$ cat config.mk
export PLATFORM = ihp-sg13g2
export DESIGN_NAME = dcache_ctrl
export DESIGN_NICKNAME = d
export VERILOG_FILES = /design/src/rtl/dcache_ctrl_pkg.sv /design/src/rtl/dcache_line_array.sv /design/src/rtl/dcache_ctrl.sv
export SDC_FILE = /design/constraint.sdc
export NUM_CORES = 1
export LEC_CHECK = 0
export BUFFER_PORTS_ARGS = -buffer_cell sg13g2_buf_2
export CAP_MARGIN = 30
export CORE_MARGIN = 20
export CORE_UTILIZATION = 55
export CTS_CLUSTER_DIAMETER = 50
export CTS_CLUSTER_SIZE = 5
export DETAILED_ROUTE_END_ITERATION = 12
export HOLD_SLACK_MARGIN = 0.05
export PLACE_DENSITY = 0.78
export SKIP_CTS_REPAIR_TIMING = 1
export SLEW_MARGIN = 0
export SYNTH_ARGS = -nofsm -noshare
export SYNTH_HDL_FRONTEND = slang
export SYNTH_SLANG_ARGS = --single-unit
$ cat constraint.sdc
create_clock -name clk -period 2.95 [get_ports clk]
set_clock_uncertainty 0.15 [all_clocks]
set_input_delay 0.59 -clock clk [delete_from_list [all_inputs] [get_ports clk]]
set_output_delay 0.59 -clock clk [all_outputs]
set_load 0.05 [all_outputs]
$ cat src/rtl/dcache_ctrl_pkg.sv
// Shared definitions for the direct-mapped write-back data cache:
// address/word geometry and controller state encodings.
package dcache_ctrl_pkg;

    localparam int ADDR_W = 16;
    localparam int WORD_W = 16;
    localparam int OFF_W  = 2;

    typedef enum logic [1:0] {
        IDLE = 2'd0,
        WB   = 2'd1,
        FILL = 2'd2
    } state_t;

endpackage

$ cat src/rtl/dcache_line_array.sv
// Tag/valid/dirty/data storage for the data cache. One word write port and one
// full-line write port; the line port wins if both are asserted together.
module dcache_line_array
    import dcache_ctrl_pkg::*;
#(
    parameter int LINES  = 4,
    parameter int TAG_W  = 12,
    parameter int LINE_W = 64
) (
    input  logic                     clk,
    input  logic                     reset_n,
    input  logic [$clog2(LINES)-1:0] idx,
    input  logic [OFF_W-1:0]         off,
    input  logic                     word_we,
    input  logic [WORD_W-1:0]        word_data,
    input  logic                     line_we,
    input  logic [TAG_W-1:0]         line_tag,
    input  logic [LINE_W-1:0]        line_data,
    input  logic                     clean_we,
    output logic [TAG_W-1:0]         rd_tag,
    output logic                     rd_valid,
    output logic                     rd_dirty,
    output logic [LINE_W-1:0]        rd_line
);

    logic [LINES-1:0]  valid_q;
    logic [LINES-1:0]  dirty_q;
    logic [TAG_W-1:0]  tag_q  [LINES];
    logic [LINE_W-1:0] data_q [LINES];

    // Only the status bits are reset; tags and data are meaningless while invalid.
    always_ff @(posedge clk or negedge reset_n) begin
        if (!reset_n) begin
            valid_q <= '0;
            dirty_q <= '0;
        end else if (line_we) begin
            valid_q[idx] <= 1'b1;
            dirty_q[idx] <= 1'b0;
        end else if (word_we) begin
            dirty_q[idx] <= 1'b1;
        end else if (clean_we) begin
            dirty_q[idx] <= 1'b0;
        end
    end

    always_ff @(posedge clk) begin
        if (line_we) begin
            tag_q[idx]  <= line_tag;
            data_q[idx] <= line_data;
        end else if (word_we) begin
            data_q[idx][off*WORD_W +: WORD_W] <= word_data;
        end
    end

    assign rd_tag   = tag_q[idx];
    assign rd_valid = valid_q[idx];
    assign rd_dirty = dirty_q[idx];
    assign rd_line  = data_q[idx];

endmodule

$ cat src/rtl/dcache_ctrl.sv
// Direct-mapped, write-back, write-allocate data cache controller for the MEM stage.
// Hits complete in the request cycle; misses stall via cpu_ready=0 while WB/FILL run.
module dcache_ctrl
    import dcache_ctrl_pkg::*;
#(
    parameter int LINES = 4,
    parameter int WPL   = 4,
    parameter int CNT_W = 16
) (
    input  logic                    clk,
    input  logic                    reset_n,
    input  logic                    cpu_read,
    input  logic                    cpu_write,
    input  logic [ADDR_W-1:0]       cpu_addr,
    input  logic [WORD_W-1:0]       cpu_wdata,
    output logic [WORD_W-1:0]       cpu_rdata,
    output logic                    cpu_ready,
    output logic                    mem_read,
    output logic                    mem_write,
    output logic [ADDR_W-1:0]       mem_addr,
    output logic [WPL*WORD_W-1:0]   mem_wdata,
    input  logic [WPL*WORD_W-1:0]   mem_rdata,
    input  logic                    mem_ack,
    output logic [CNT_W-1:0]        hit_cnt,
    output logic [CNT_W-1:0]        miss_cnt,
    output logic [1:0]              fsm_state
);

    localparam int IDX_W  = $clog2(LINES);
    localparam int TAG_W  = ADDR_W - OFF_W - IDX_W;
    localparam int LINE_W = WPL * WORD_W;

    state_t state, next_state;

    logic [OFF_W-1:0]  req_off;
    logic [IDX_W-1:0]  req_idx;
    logic [TAG_W-1:0]  req_tag;
    logic [TAG_W-1:0]  rd_tag;
    logic              rd_valid;
    logic              rd_dirty;
    logic [LINE_W-1:0] rd_line;
    logic              hit;
    logic              word_we;
    logic              line_we;
    logic              clean_we;
    logic              hit_inc;
    logic              miss_inc;

    assign req_off   = cpu_addr[OFF_W-1:0];
    assign req_idx   = cpu_addr[OFF_W +: IDX_W];
    assign req_tag   = cpu_addr[ADDR_W-1 -: TAG_W];
    assign hit       = rd_valid && (rd_tag == req_tag);
    assign fsm_state = state;

    dcache_line_array #(
        .LINES  (LINES),
        .TAG_W  (TAG_W),
        .LINE_W (LINE_W)
    ) u_lines (
        .clk       (clk),
        .reset_n   (reset_n),
        .idx       (req_idx),
        .off       (req_off),
        .word_we   (word_we),
        .word_data (cpu_wdata),
        .line_we   (line_we),
        .line_tag  (req_tag),
        .line_data (mem_rdata),
        .clean_we  (clean_we),
        .rd_tag    (rd_tag),
        .rd_valid  (rd_valid),
        .rd_dirty  (rd_dirty),
        .rd_line   (rd_line)
    );

    always_ff @(posedge clk or negedge reset_n) begin
        if (!reset_n) state <= IDLE;
        else          state <= next_state;
    end

    // Request index is held stable during a miss, so the victim is always line req_idx.
    always_comb begin
        next_state = state;
        cpu_ready  = 1'b0;
        cpu_rdata  = '0;
        mem_read   = 1'b0;
        mem_write  = 1'b0;
        mem_addr   = '0;
        mem_wdata  = '0;
        word_we    = 1'b0;
        line_we    = 1'b0;
        clean_we   = 1'b0;
        hit_inc    = 1'b0;
        miss_inc   = 1'b0;
        case (state)
            IDLE: begin
                if (!(cpu_read || cpu_write)) begin
                    cpu_ready = 1'b1;
                end else if (hit) begin
                    cpu_ready = 1'b1;
                    hit_inc   = 1'b1;
                    if (cpu_write) word_we   = 1'b1;
                    else           cpu_rdata = rd_line[req_off*WORD_W +: WORD_W];
                end else begin
                    miss_inc   = 1'b1;
                    next_state = (rd_valid && rd_dirty) ? WB : FILL;
                end
            end
            WB: begin
                mem_write = 1'b1;
                mem_addr  = {rd_tag, req_idx, {OFF_W{1'b0}}};
                mem_wdata = rd_line;
                if (mem_ack) begin
                    clean_we   = 1'b1;
                    next_state = FILL;
                end
            end
            FILL: begin
                mem_read = 1'b1;
                mem_addr = {req_tag, req_idx, {OFF_W{1'b0}}};
                if (mem_ack) begin
                    line_we    = 1'b1;
                    next_state = IDLE;
                end
            end
            default: next_state = IDLE;
        endcase
        // While reset is held the CPU side must look idle-but-not-ready.
        if (!reset_n) begin
            cpu_ready = 1'b0;
            cpu_rdata = '0;
        end
    end

    always_ff @(posedge clk or negedge reset_n) begin
        if (!reset_n) begin
            hit_cnt  <= '0;
            miss_cnt <= '0;
        end else begin
            if (hit_inc)  hit_cnt  <= hit_cnt + CNT_W'(1);
            if (miss_inc) miss_cnt <= miss_cnt + CNT_W'(1);
        end
    end

endmodule
; Word-level counts from Yosys, hierarchy flattened
; Memories as Yosys holds them, arrays and structs flattened.
; Cells that the tools add are included.
[word_totals]
regBits = 42
ram_bits = 304
word_cells = 206
n_memories = 2
[op_classes]
add_sub_neg = 3
n_lt_le_gt_ge = 2
n_eq_ne = 7
shifts = 3
mux = 109
bitwise_logic = 68
n_reduce_logical = 7
[memory_table]
columns = memory, depth, word_bits, rd, rd_clocked_by_memory_dff, write_ports, line
row1 = u_lines.data_q, 4, 64, 1, 0, 1, dcache_line_array.sv:29  ; logic [LINE_W-1:0] data_q [LINES];
row2 = u_lines.tag_q, 4, 12, 1, 0, 1, dcache_line_array.sv:28  ; logic [TAG_W-1:0] tag_q [LINES];
[op_table]
columns = op, count
row1 = $mux W64, 2
row2 = $mux W1, 89
row3 = $mux W16, 5
row4 = $or A1 B1 Y1, 64
row5 = $shift A16 B34 Y64 const A, 1
row6 = $shiftx A16 B34 Y64, 1
row7 = $shiftx A64 B7 Y16, 1
row8 = $neg A6 Y34, 1
row9 = $add A16 B1 Y16 const B, 2
row10 = $pmux W16 S2, 1
row11 = $eq A12 B12 Y1, 1
row12 = $mux W4, 3
row13 = $mux W2, 5
row14 = $ne A2 B2 Y1 const B, 4
row15 = $or A4 B4 Y4, 2
row16 = $pmux W2 S3, 1
row17 = $and A4 B4 Y4, 1
row18 = $bmux W1 S2, 2
row19 = $not A4 Y4, 1
row20 = $reduce_and A4 Y1, 1
row21 = $logic_and A1 B1 Y1, 3
row22 = $lt A2 B3 Y1 const B, 1
row23 = $reduce_bool A3 Y1, 1
row24 = $demux W1 S2, 1
row25 = other kinds (5), 5

; Depth between registers and ports, before layout
; Gate-level depths: netlist (run 1).
[logic_depth]
word_depth = 10
depth_mapped = 13

; By module
; From an unflattened synthesis (run 1), not the netlist that was laid out.
[unflattened]
hier_cells = 1200
area_unflattened_um2 = 31457.5
[by_module_without_submodules]
columns = module, n_inst, cells_each, area_per_inst_um2, seq_area_each_um2
row1 = dcache_line_array, 1, 883, 26589.9, 15284.5
row2 = dcache_ctrl, 1, 317, 4867.6, 1665.6

; Least setup slack after synthesis (run 1)
; OpenSTA, ideal clock, no wires.
[synth_path]
path_kind = input to output
startpoint = in cpu_addr[3]
endpoint = out cpu_ready
arrival_time_ps = 2392
setup_slack_ps = -182
stages = 10
path_buffers = 4
path_cell_list = buf_8 > buf_16 > mux4_1 > xnor2_1 > nand4_1 > nor4_1 > buf_4 > buf_16 > nor2_1 > nor4_1
[synth_between]
elab_chain_cells = 7
elab_cells_between_ends = 9
classes_between = eq/ne: 1 / mux: 6 / reduce/logical: 1 / memory: 1
[synth_rtl]
columns = element, line
row1 = "start, declared", dcache_ctrl.sv:14  ; input logic [ADDR_W-1:0] cpu_addr,
row2 = $mem_v2 Z4 W12 or $bmux W1 S2 (tied branches), n/a
row3 = $eq A12 B12 Y1 or $mux W1 (tied branches), "dcache_ctrl.sv:52, dcache_line_array.sv:56"
row4 = $logic_and A1 B1 Y1 (*), dcache_ctrl.sv:52  ; assign hit = rd_valid && (rd_tag == req_tag);
row5 = $mux W1 (*), dcache_ctrl.sv:99  ; end else if (hit) begin
row6 = $mux W1 (*), dcache_ctrl.sv:97  ; if (!(cpu_read || cpu_write)) begin
row7 = $mux W1 (*), dcache_ctrl.sv:95  ; case (state)
row8 = $mux W1 (*), dcache_ctrl.sv:129  ; if (!reset_n) begin
row9 = "end, declared", dcache_ctrl.sv:17  ; output logic cpu_ready,
; Mark *: on every way between the ends. The rest lies on a longest branch, timed or not. The select of a mux whose other input is x is not followed.

; Worst setup path after layout (run 1)
; Ends and elaborated chain as after synthesis.

==> results of run 1 <==
-- Yosys cell counts (6+ instances only) --
| master | number | area (µm²) |
|---|---|---|
| a21oi_1 | 6 | 54.4 |
| xor2_1 | 10 | 145 |
| nor2b_1 | 20 | 181 |
| nor3_1 | 7 | 63.5 |
| buf_8 | 34 | 802 |
| buf_4 | 42 | 610 |
| nand3_1 | 10 | 90.7 |
| buf_2 | 21 | 191 |
| dfrbpq_1 | 346 | 17000 |
| a221oi_1 | 257 | 3730 |
| mux2_1 | 48 | 871 |
| or2_1 | 20 | 181 |
| nand2b_1 | 11 | 99.8 |
| and2_1 | 71 | 644 |
| nand2_1 | 16 | 116 |
| a22oi_1 | 12 | 130 |
| nor4_1 | 24 | 261 |
| buf_1 | 105 | 762 |
| xnor2_1 | 34 | 494 |
| nor4_2 | 14 | 305 |
| mux4_1 | 94 | 3580 |
| nor2_1 | 266 | 1930 |
| o21ai_1 | 9 | 81.6 |
| inv_1 | 291 | 1580 |
| nand4_1 | 11 | 120 |
| a21oi_2 | 10 | 145 |
-- how the worst max path moves through the flow --
stage	cells after the start	end	start	slack [ns]
4_1_cts	9	cpu_rdata[13]	cpu_addr[2]	-0.04
6_report	12	cpu_ready	cpu_addr[3]	0.05
5_1_grt	12	cpu_ready	cpu_addr[3]	-0.06
3_3_place_gp	9	cpu_rdata[15]	cpu_addr[2]	0.04
3_5_place_dp	9	cpu_rdata[13]	cpu_addr[2]	-0.03
2_1_floorplan	12	cpu_rdata[10]	cpu_addr[2]	-0.01
-- worst reg2reg max path: stages (launching register included) --
cell and delay [ns]:
dfrbpq_1 0.18, mux4_1 0.21, xnor2_1 0.19, buf_1 0.13, nand4_1 0.10, buf_2 0.12
buf_1 0.13, buf_1 0.17, nor4_1 0.25, a21oi_2 0.22, buf_4 0.16, a221oi_1 0.16
-- flip-flops by register name (all words and copies together) (netlist names) --
register	cells
fsm_state	2
u_lines.tag_q	48
u_lines.data_q	256
hit_cnt	16
u_lines.dirty_q	4
miss_cnt	16
u_lines.valid_q	4
-- through the flow --
step           cell area [µm²]  worst slack (ns)  std cells
6_report                 44100            0.0484       2579
5_1_grt                  44100           -0.0568       2579
4_1_cts                  43700           -0.0401       2574
3_5_place_dp             39300           -0.0335       2466
3_3_place_gp             39300            0.0415       2466
2_1_floorplan            36700           -0.0138       2114
-- cell usage in the layout (no fill, tap or decap) --
cell type,instances
a21oi_2,10
inv_2,1
nor2_1,266
xnor2_1,34
nand4_1,11
and2_1,71
nor2_2,1
a21oi_1,6
a22oi_1,12
or4_1,3
buf_2,267
nor3_1,7
and4_1,4
nand3b_1,2
o21ai_1,9
and3_1,2
tielo,2
buf_16,97
dfrbpq_1,346
nor4_1,22
nor2b_2,12
or3_1,2
nand3_1,10
a221oi_1,257
buf_8,39
nand2_1,16
mux4_1,94
tiehi,304
nand2_2,1
nor4_2,16
nand2b_1,11
or2_1,20
mux2_1,48
buf_4,24
xor2_1,10
buf_1,234
nor2b_1,8
inv_1,300
-- per-layer routing --
| metal | wire, µm | vias to the layer above | share of wire |
|---|---|---|---|
| Metal5 | 53 | - | 0.00060 |
| Metal4 | 6960 | 11 | 0.079 |
| Metal3 | 38000 | 896 | 0.43 |
| Metal1 | - | 7952 | - |
| Metal2 | 42800 | 7940 | 0.49 |
-- layout make-up --
type,instances,area (µm²)
fill,2478,17400
sequential,346,17000
multi-input combinational,965,13500
timing repair buffer,563,5390
clock buffer,98,4400
tie,306,2220
inverter,291,1580
clock inverter,10,56.2
-- logic make-up (layout without fill, tap and decap cells) --
| logic type | Yosys count | count (layout) |
|---|---|---|
| mux | 142 | 142 |
| compound gates | 294 | 294 |
| simple gates | 485 | 485 |
| xor+xnor | 44 | 44 |
| buf+inv | 497 | 962 |
| other cells | 2 | 306 |
| flops | 346 | 346 |
-- where the power goes --
group,switching (mW),internal (mW)
sequential,0.417,7.43
combinational,1.04,0.937
clock,1.83,4.77
total,3.29,13.1
==> results.md, run 1 <==
* Final setup fails at 0
* Row count at 65
* Synthesized cell area at 34500 µm²
* Crit path DAT at 2.16 ns
* Layout area overhead at 27.7%
* Gr busiest metal: Metal2
* Post-synthesis xor/xnor area fraction at 0.0185
* TritonCTS clock tree: built
* Cells after synthesis at 1810
* Critical Path Fanout Max at 6
* Sequential share of the synthesized area at 0.491
* Hold path startpoint: hit_cnt[15]
* Hold Fails Final Rpt at 0
* Setup TNS Final at 0 ns
* VDD IR-drop max at 8.40 mV
* Ys flop type: dfrbpq_1
* GR Layer Usage Metal4 at 0.0137
* First-pass GRT wire length at 129000 µm
* Die extent in x at 291 µm
* CP max stage delay at 0.23 ns
* FMAX at 345 MHz
* Unique masters post-synth at 36
* DP HPWL at 67700 µm
* Core area at 61400 µm²
* Root buf cell: buf_8
* Vias in the first global route at 16780
* Worst-margin pin slew at 0.410 ns
* Final Power at 16.4 mW
* WL per Instance at 34.0 µm
* GRT Overall Usage at 0.132
* Leakage Power at 1480 nW
* Critical setup path kind: in2out
* Clock Latency Late Sink at 0.40 ns
* ANT cells at 0
* DRC at 0
* Worst path slowest cell: mux4_1
* Share of layout cells above drive strength 1 at 0.181
* DR iter-0 viols at 1522
* Drt total wl at 87800 µm
* CTS Buffer Depth at 3
* Critical Path RT at 2.21 ns
* Slew HR at 0.837
* Yosys Warn Count at 1
* Clock sinks at 346
* Worst path bufs/invs at 6
* Simple logic cell fraction of the synthesized area at 0.121
* Final core occ at 0.718
* R2r setup slk at 0.65 ns
* Seq cells post-synth at 346
* Layout Nets at 2663
* Status: finished, violations left
* Worst-path clk slew at 0.02 ns
* Worst R2R Start: u_lines.tag_q[1][9]
* Family with the most delay on the worst path: buffers and inverters
* Max-fanout violation count at 1
* Gr ovfl total at 0
* GRT Metal2 Usage at 0.322
* Pwr/cell area at 373 nW/µm²
* Max_cap viols at 0
* Tapcell count at 0
* Drt pass-1 iters at 5
* Main combinational cell family by area after synthesis: multiplexers
* Avg Vias per Cell at 6.51
* Reg2reg end: u_lines.data_q[1][27]
* Tightest Hold Check Type: reg2reg
* CP Capture Type: primary output
* Failing checks: fanout limit
* Largest net degree at the start of global routing at 17
* I/O Buffers at 231
* GPL Wtd Cong at 0.553
* Final period util at 0.984
* Final min period at 2.90 ns
* Cells along the critical path: buf_8, buf_16, mux4_1, xnor2_1, buf_1, nand4_1, buf_2, nor4_2, buf_2, nor2_1, nor4_2, buf_8
* Cells on worst reg2reg path at 11
* Via count at 16799
* Crit path launch type: primary input
* Mean post-synth cell area at 19.1 µm²
* I/O pin cnt at 234
* Post-synthesis compound-gate area fraction at 0.120
* GR Util Metal3 at 0.204
* Pins Over Slew Limit at 0
* Die area at 84400 µm²
* Total CTS buffers at 89
* Post-route ant nets at 0
* H-tree depth at 4
* Die height at 291 µm
* Hold depth at 1
* Initial antenna violation count at 0
* Mux share of post-synthesis cell area at 0.129
* WHS Endpoint: hit_cnt[15]
* Worst Hold Slack at 0.128 ns
* Starting density of the core at 0.562
Power figures use the tool's default switching activity.
==> run 2, diff against run 1 <==
clock period = 2.87 ns   (was 2.95 ns; I/O delays follow)
==> results.md, run 2 (synthesis results as in run 1) <==
* Status: finished, violations left (unchanged)
* Failing checks: fanout limit, setup timing (was fanout limit)
* CTS Buffer Depth at 3 (unchanged)
* Die area at 84400 µm² (unchanged)
* GRT Overall Usage at 0.134 (was 0.132)
* Tapcell count at 0 (unchanged)
* Crit path launch type: primary input (unchanged)
* Max_cap viols at 0 (unchanged)
* Layout Nets at 2704 (was 2663)
* Final min period at 3.01 ns
* Drt total wl at 91200 µm (was 87800 µm)
* Clock sinks at 346 (unchanged)
* Metal4 wire length at 8130 µm (was 6960 µm)
* Total CTS buffers at 90 (was 89)
* Leakage Power at 1450 nW (was 1480 nW)
* Worst-margin pin slew at 0.422 ns (was 0.410 ns)
* Vias in the first global route at 16844 (was 16780)
* Most common cell after layout, fill and taps aside: dfrbpq_1 (unchanged)
* Largest net degree at the start of global routing at 17 (unchanged)
* WL per Instance at 34.8 µm (was 34.0 µm)
* Pwr/cell area at 381 nW/µm² (was 373 nW/µm²)
* Commonest cells after routing, fill and taps aside: dfrbpq_1 (346), tiehi (304), inv_1 (298), nor2_1 (266), buf_1 (260) (was dfrbpq_1 (346), tiehi (304), inv_1 (300), buf_2 (267), nor2_1 (266))
* Critical Path RT at 2.15 ns (was 2.21 ns)
* Gr busiest metal: Metal2 (unchanged)
* Final worst slack at -0.139 ns (was 0.0484 ns)
* Largest regs: u_lines.data_q (256), u_lines.tag_q (48) (unchanged)
* Via count at 17320 (was 16799)
* DRC at 0 (unchanged)
* Pins Over Slew Limit at 0 (unchanged)
* Max-fanout violation count at 1 (unchanged)
* Die height at 291 µm (unchanged)
* Die extent in x at 291 µm (unchanged)
* Slew HR at 0.832 (was 0.837)
* Worst-path clk slew at 0.02 ns (about the same)
* Combinational power share at 0.125 (was 0.121)
* Final period util at 1.05
* Fin area at 44700 µm² (was 44100 µm²)
* First-pass GRT wire length at 131000 µm (was 129000 µm)
* Gr ovfl total at 0 (unchanged)
* WL Metal2 at 44700 µm (was 42800 µm)
* Placed Area at 39700 µm² (was 39300 µm²)
* Row count at 65 (unchanged)
* Layout area overhead at 29.6% (was 27.7%)
* Core area at 61400 µm² (unchanged)
* CP Capture Type: primary output (unchanged)
* Seq pwr share at 0.474 (was 0.478)
* Hold Fails Final Rpt at 0 (unchanged)
* VDD IR-drop max at 6.18 mV (was 8.40 mV)
* Biggest register: u_lines.data_q (unchanged)
* Pre-CTS WS at -0.145 ns (was -0.0335 ns)
* TritonCTS clock tree: built (unchanged)
* H-tree depth at 4 (unchanged)
* Tightest Hold Check Type: reg2reg (unchanged)
* ANT cells at 0 (unchanged)
* Crit path DAT at 2.29 ns (was 2.16 ns)
* Initial antenna violation count at 0 (unchanged)
* Root buf cell: buf_8 (unchanged)
* GR Layer Usage Metal4 at 0.0131 (was 0.0137)
* Avg Vias per Cell at 6.61 (was 6.51)
* Clock Latency Late Sink at 0.40 ns (about the same)
* GPL Wtd Cong at 0.553 (unchanged)
* DR iter-0 viols at 1669 (was 1522)
* RSZ-0062 raised after global routing: yes
* FMAX at 332 MHz
* GRT Metal2 Usage at 0.335 (was 0.322)
* Max reg flops at 256 (unchanged)
* GR Util Metal3 at 0.204 (about the same)
* Share of layout cells above drive strength 1 at 0.186 (was 0.181)
* Post-route ant nets at 0 (unchanged)
* I/O Buffers at 231 (unchanged)
* Metal3 wire len at 38200 µm (was 38000 µm)
* Net Switching at 3.48 mW (was 3.29 mW)
* Drt pass-1 iters at 5 (unchanged)
* DP HPWL at 67700 µm (about the same)
* Sw frac at 0.204 (was 0.200)
* Power Internal at 13.6 mW (was 13.1 mW)
* I/O pin cnt at 234 (unchanged)
* Starting density of the core at 0.562 (unchanged)
* Critical setup path kind: in2out (unchanged)
* Clock power frac at 0.401 (about the same)
* Critical Path Fanout Max at 8 (was 6)
* Final setup fails at 17 (was 0)
## run 2: through the flow
step           hold slack (ns)  setup TNS, ns  std cells  utilization  power (mW)
6_report                 0.127          -1.85       2620        0.728        17.1
5_1_grt                  0.144          -2.17       2620        0.728        17.5
4_1_cts                  0.131          -2.85       2610        0.719        16.9
3_5_place_dp             0.125          -1.20       2501        0.646        10.1
3_3_place_gp             0.116         -0.330       2501        0.646        9.96
2_1_floorplan            0.113         -0.618       2114            -        9.26
## run 2: worst max-delay path, stage by stage
cell	delay, ns
buf_16	0.06
buf_16	0.07
buf_2	0.09
buf_1	0.08
mux4_1	0.17
xnor2_1	0.14
nand3_1	0.20
or4_1	0.27
or4_1	0.24
buf_8	0.11
buf_2	0.09
nor2b_2	0.07
buf_8	0.10
## run 2: path summary, 6_finish.rpt
kind / cells after the start / startpoint / end / slack [ns]
worst max-delay path: 13 / cpu_addr[3] / cpu_rdata[11] / -0.14
worst min-delay path: 1 / hit_cnt[15] / hit_cnt[15] / 0.13
worst max register to register: 11 / u_lines.tag_q[3][5] / u_lines.data_q[2][18] / 0.38
worst min register to register: 1 / hit_cnt[15] / hit_cnt[15] / 0.13
max in group asynchronous: 5 / reset_n / miss_cnt[13] / 1.41
min in group asynchronous: 1 / reset_n / hit_cnt[3] / 0.25
## run 2: power by group through the flow
stage / Combinational [mW] / Clock [mW] / Sequential, mW
after floorplan: 1.29 / 0 / 7.97
after global placement: 1.90 / 0 / 8.05
after detailed placement: 1.98 / 0 / 8.09
after CTS: 2.03 / 6.82 / 8.07
after global routing: 2.28 / 7.02 / 8.15
final: 2.13 / 6.83 / 8.09
## run 2: cell type report
cell class,instances,area [µm²]
Clock buffer,99,4430
Timing Repair Buffer,603,5990
Sequential cell,346,17000
Fill cell,2427,16700
Tie cell,306,2220
Clock inverter,10,59.9
Multi-Input combinational cell,965,13500
Inverter,291,1580
## run 2: metal layers
| layer | vias up | part of all wire |
|---|---|---|
| Metal3 | 1085 | 0.42 |
| Metal4 | 32 | 0.089 |
| Metal2 | 8159 | 0.49 |
| Metal1 | 8044 | - |
| Metal5 | - | 0.0020 |
==> run 3, diff against run 2 <==
==> constraint.sdc (replaced) <==
create_clock -name clk -period 2.87 [get_ports clk]
set_clock_uncertainty 0.15 [all_clocks]
set_input_delay 0.287 -clock clk [delete_from_list [all_inputs] [get_ports clk]]
set_output_delay 0.287 -clock clk [all_outputs]
set_load 0.05 [all_outputs]
==> results.md, run 3 (synthesis results as in run 1) <==
* Status: finished, violations left (unchanged)
* Failing checks: fanout limit (was fanout limit, setup timing)
* Final min period at 2.76 ns (was 3.01 ns)
* Hold Fails Final Rpt at 0 (unchanged)
* Largest regs: u_lines.data_q (256), u_lines.tag_q (48) (unchanged)
* Layout Nets at 2686 (was 2704)
* GPL Wtd Cong at 0.536 (was 0.553)
* Placed Area at 38300 µm² (was 39700 µm²)
* GRT Overall Usage at 0.132 (was 0.134)
* ANT cells at 0 (unchanged)
* Clock Latency Late Sink at 0.40 ns (about the same)
* DP HPWL at 67300 µm (was 67700 µm)
* VDD IR-drop max at 7.12 mV (was 6.18 mV)
* First-pass GRT wire length at 128000 µm (was 131000 µm)
* Hold path startpoint: cpu_write (was hit_cnt[15])
* DRC at 0 (unchanged)
* FMAX at 363 MHz (was 332 MHz)
* RSZ-0062 raised after global routing: no (was yes)
* Drt pass-1 iters at 5 (unchanged)
* Post-route ant nets at 0 (unchanged)
* Largest net degree at the start of global routing at 17 (unchanged)
* Crit path DAT at 2.32 ns (was 2.29 ns)
* I/O Buffers at 231 (unchanged)
* WHS Endpoint: u_lines.dirty_q[2] (was hit_cnt[15])
* CP max stage delay at 0.28 ns (was 0.27 ns)
* R2r setup slk at 0.15 ns (was 0.38 ns)
* Core area at 61400 µm² (unchanged)
* Most common cell after layout, fill and taps aside: dfrbpq_1 (unchanged)
* Worst path bufs/invs at 7 (unchanged)
* Row count at 65 (unchanged)
* Tapcell count at 0 (unchanged)
* CTS Buffer Depth at 3 (unchanged)
* Tightest Hold Check Type: in2reg (was reg2reg)
* Max_cap viols at 0 (unchanged)
* Most frequent CP cell: buf_2
* Final setup fails at 0 (was 17)
* Layout area overhead at 28.9% (was 29.6%)
* Pwr/cell area at 381 nW/µm² (about the same)
* Share of layout cells above drive strength 1 at 0.148 (was 0.186)
* Worst path slowest cell: buf_1 (was or4_1)
* Worst-path clk slew at 0.02 ns (about the same)
* Die extent in x at 291 µm (unchanged)
* Cells along the critical path: buf_2, buf_2, buf_1, buf_2, buf_1, buf_1, mux4_1, mux4_1, nor2b_1, buf_2 (was buf_16, buf_16, buf_2, buf_1, mux4_1, xnor2_1, nand3_1, or4_1, or4_1, buf_8, buf_2, nor2b_2, buf_8)
* Avg Vias per Cell at 6.55 (was 6.61)
* Max reg flops at 256 (unchanged)
* Total CTS buffers at 90 (unchanged)
* Vias in the first global route at 16352 (was 16844)
* Hold depth at 4 (was 1)
* Critical Path Fanout Max at 8 (unchanged)
* H-tree depth at 4 (unchanged)
* Critical Path RT at 2.43 ns (was 2.15 ns)
* Slew HR at 0.805 (was 0.832)
* Leakage Power at 1460 nW (was 1450 nW)
* Final period util at 0.961 (was 1.05)
* Root buf cell: buf_8 (unchanged)
* Cells on worst reg2reg path at 10 (was 11)
* CP Capture Type: primary output (unchanged)
* Worst R2R Start: u_lines.tag_q[1][11] (was u_lines.tag_q[3][5])
* Fin area at 44500 µm² (was 44700 µm²)
* Die height at 291 µm (unchanged)
* Critical setup path kind: in2out (unchanged)
* Family with the most delay on the worst path: buffers and inverters (was simple AND/OR/NAND/NOR gates)
* Pins Over Slew Limit at 0 (unchanged)
* Via count at 17060 (was 17320)
* Die area at 84400 µm² (unchanged)
* Crit path launch type: primary input (unchanged)
* Max-fanout violation count at 1 (unchanged)
* I/O pin cnt at 234 (unchanged)
* Initial antenna violation count at 0 (unchanged)
* WL per Instance at 34.5 µm (was 34.8 µm)
* DR iter-0 viols at 1756 (was 1669)
* Gr ovfl total at 0 (unchanged)
* Setup TNS Final at 0 ns (was -1.85 ns)
* Worst-margin pin slew at 0.489 ns (was 0.422 ns)
* Starting density of the core at 0.562 (unchanged)
* Commonest cells after routing, fill and taps aside: dfrbpq_1 (346), tiehi (304), inv_1 (300), nor2_1 (266), a221oi_1 (257) (was dfrbpq_1 (346), tiehi (304), inv_1 (298), nor2_1 (266), buf_1 (260))
* Biggest register: u_lines.data_q (unchanged)
* Clock sinks at 346 (unchanged)
* Drt total wl at 89700 µm (was 91200 µm)
* Reg2reg end: u_lines.data_q[2][24] (was u_lines.data_q[2][18])
* TritonCTS clock tree: built (unchanged)
-- run 3: power breakdown --
group	internal (mW)	switching [mW]	total, mW
Sequential	7.64	0.412	8.05
Clock	4.93	1.93	6.86
Combinational	0.970	1.06	2.03
-- run 3: how the worst max path moves through the flow --
stage                     slack (ns)             to         from  depth (start not counted)
after floorplan                 0.34      cpu_ready  cpu_addr[3]                         10
after global placement          0.14  cpu_rdata[14]  cpu_addr[2]                         10
after detailed placement        0.05  cpu_rdata[12]  cpu_addr[2]                         10
after CTS                       0.04  cpu_rdata[14]  cpu_addr[2]                         10
after global routing            0.01      cpu_ready  cpu_addr[3]                         10
final                           0.11  cpu_rdata[14]  cpu_addr[2]                         10
-- run 3: final cells by class --
| class | count | area [µm²] |
|---|---|---|
| Clock buffer | 99 | 4430 |
| Clock inverter | 11 | 63.5 |
| Fill cell | 2479 | 17000 |
| Inverter | 291 | 1580 |
| Multi-Input combinational cell | 965 | 13400 |
| Sequential cell | 346 | 17000 |
| Tie cell | 306 | 2220 |
| Timing Repair Buffer | 585 | 5820 |
-- run 3: tightest hold or removal path, stage by stage --
cell,delay (ns)
buf_2,0.10
and2_1,0.09
nand2_2,0.06
o21ai_1,0.06
-- run 3: layer usage --
layer | global-route usage | wire [µm] | vias to the layer above
Metal2 | 0.325 | 44100 | 8042
Metal1 | - | - | 7981
Metal5 | 0.000972 | 308 | -
Metal3 | 0.202 | 37800 | 1021
Metal4 | 0.0129 | 7480 | 16
-- run 3: per-stage QoR --
step	std cells	utilization	total power, mW	hold slack, ns	worst slack, ns
floorplan	2114	-	9.26	0.113	0.344
global route	2603	0.724	17.3	0.0778	0.0114
finish	2603	0.724	16.9	0.0914	0.112
global placement	2390	0.624	9.79	0.115	0.145
detailed placement	2390	0.624	9.90	0.124	0.0493
CTS	2500	0.697	16.7	-0.108	0.0446
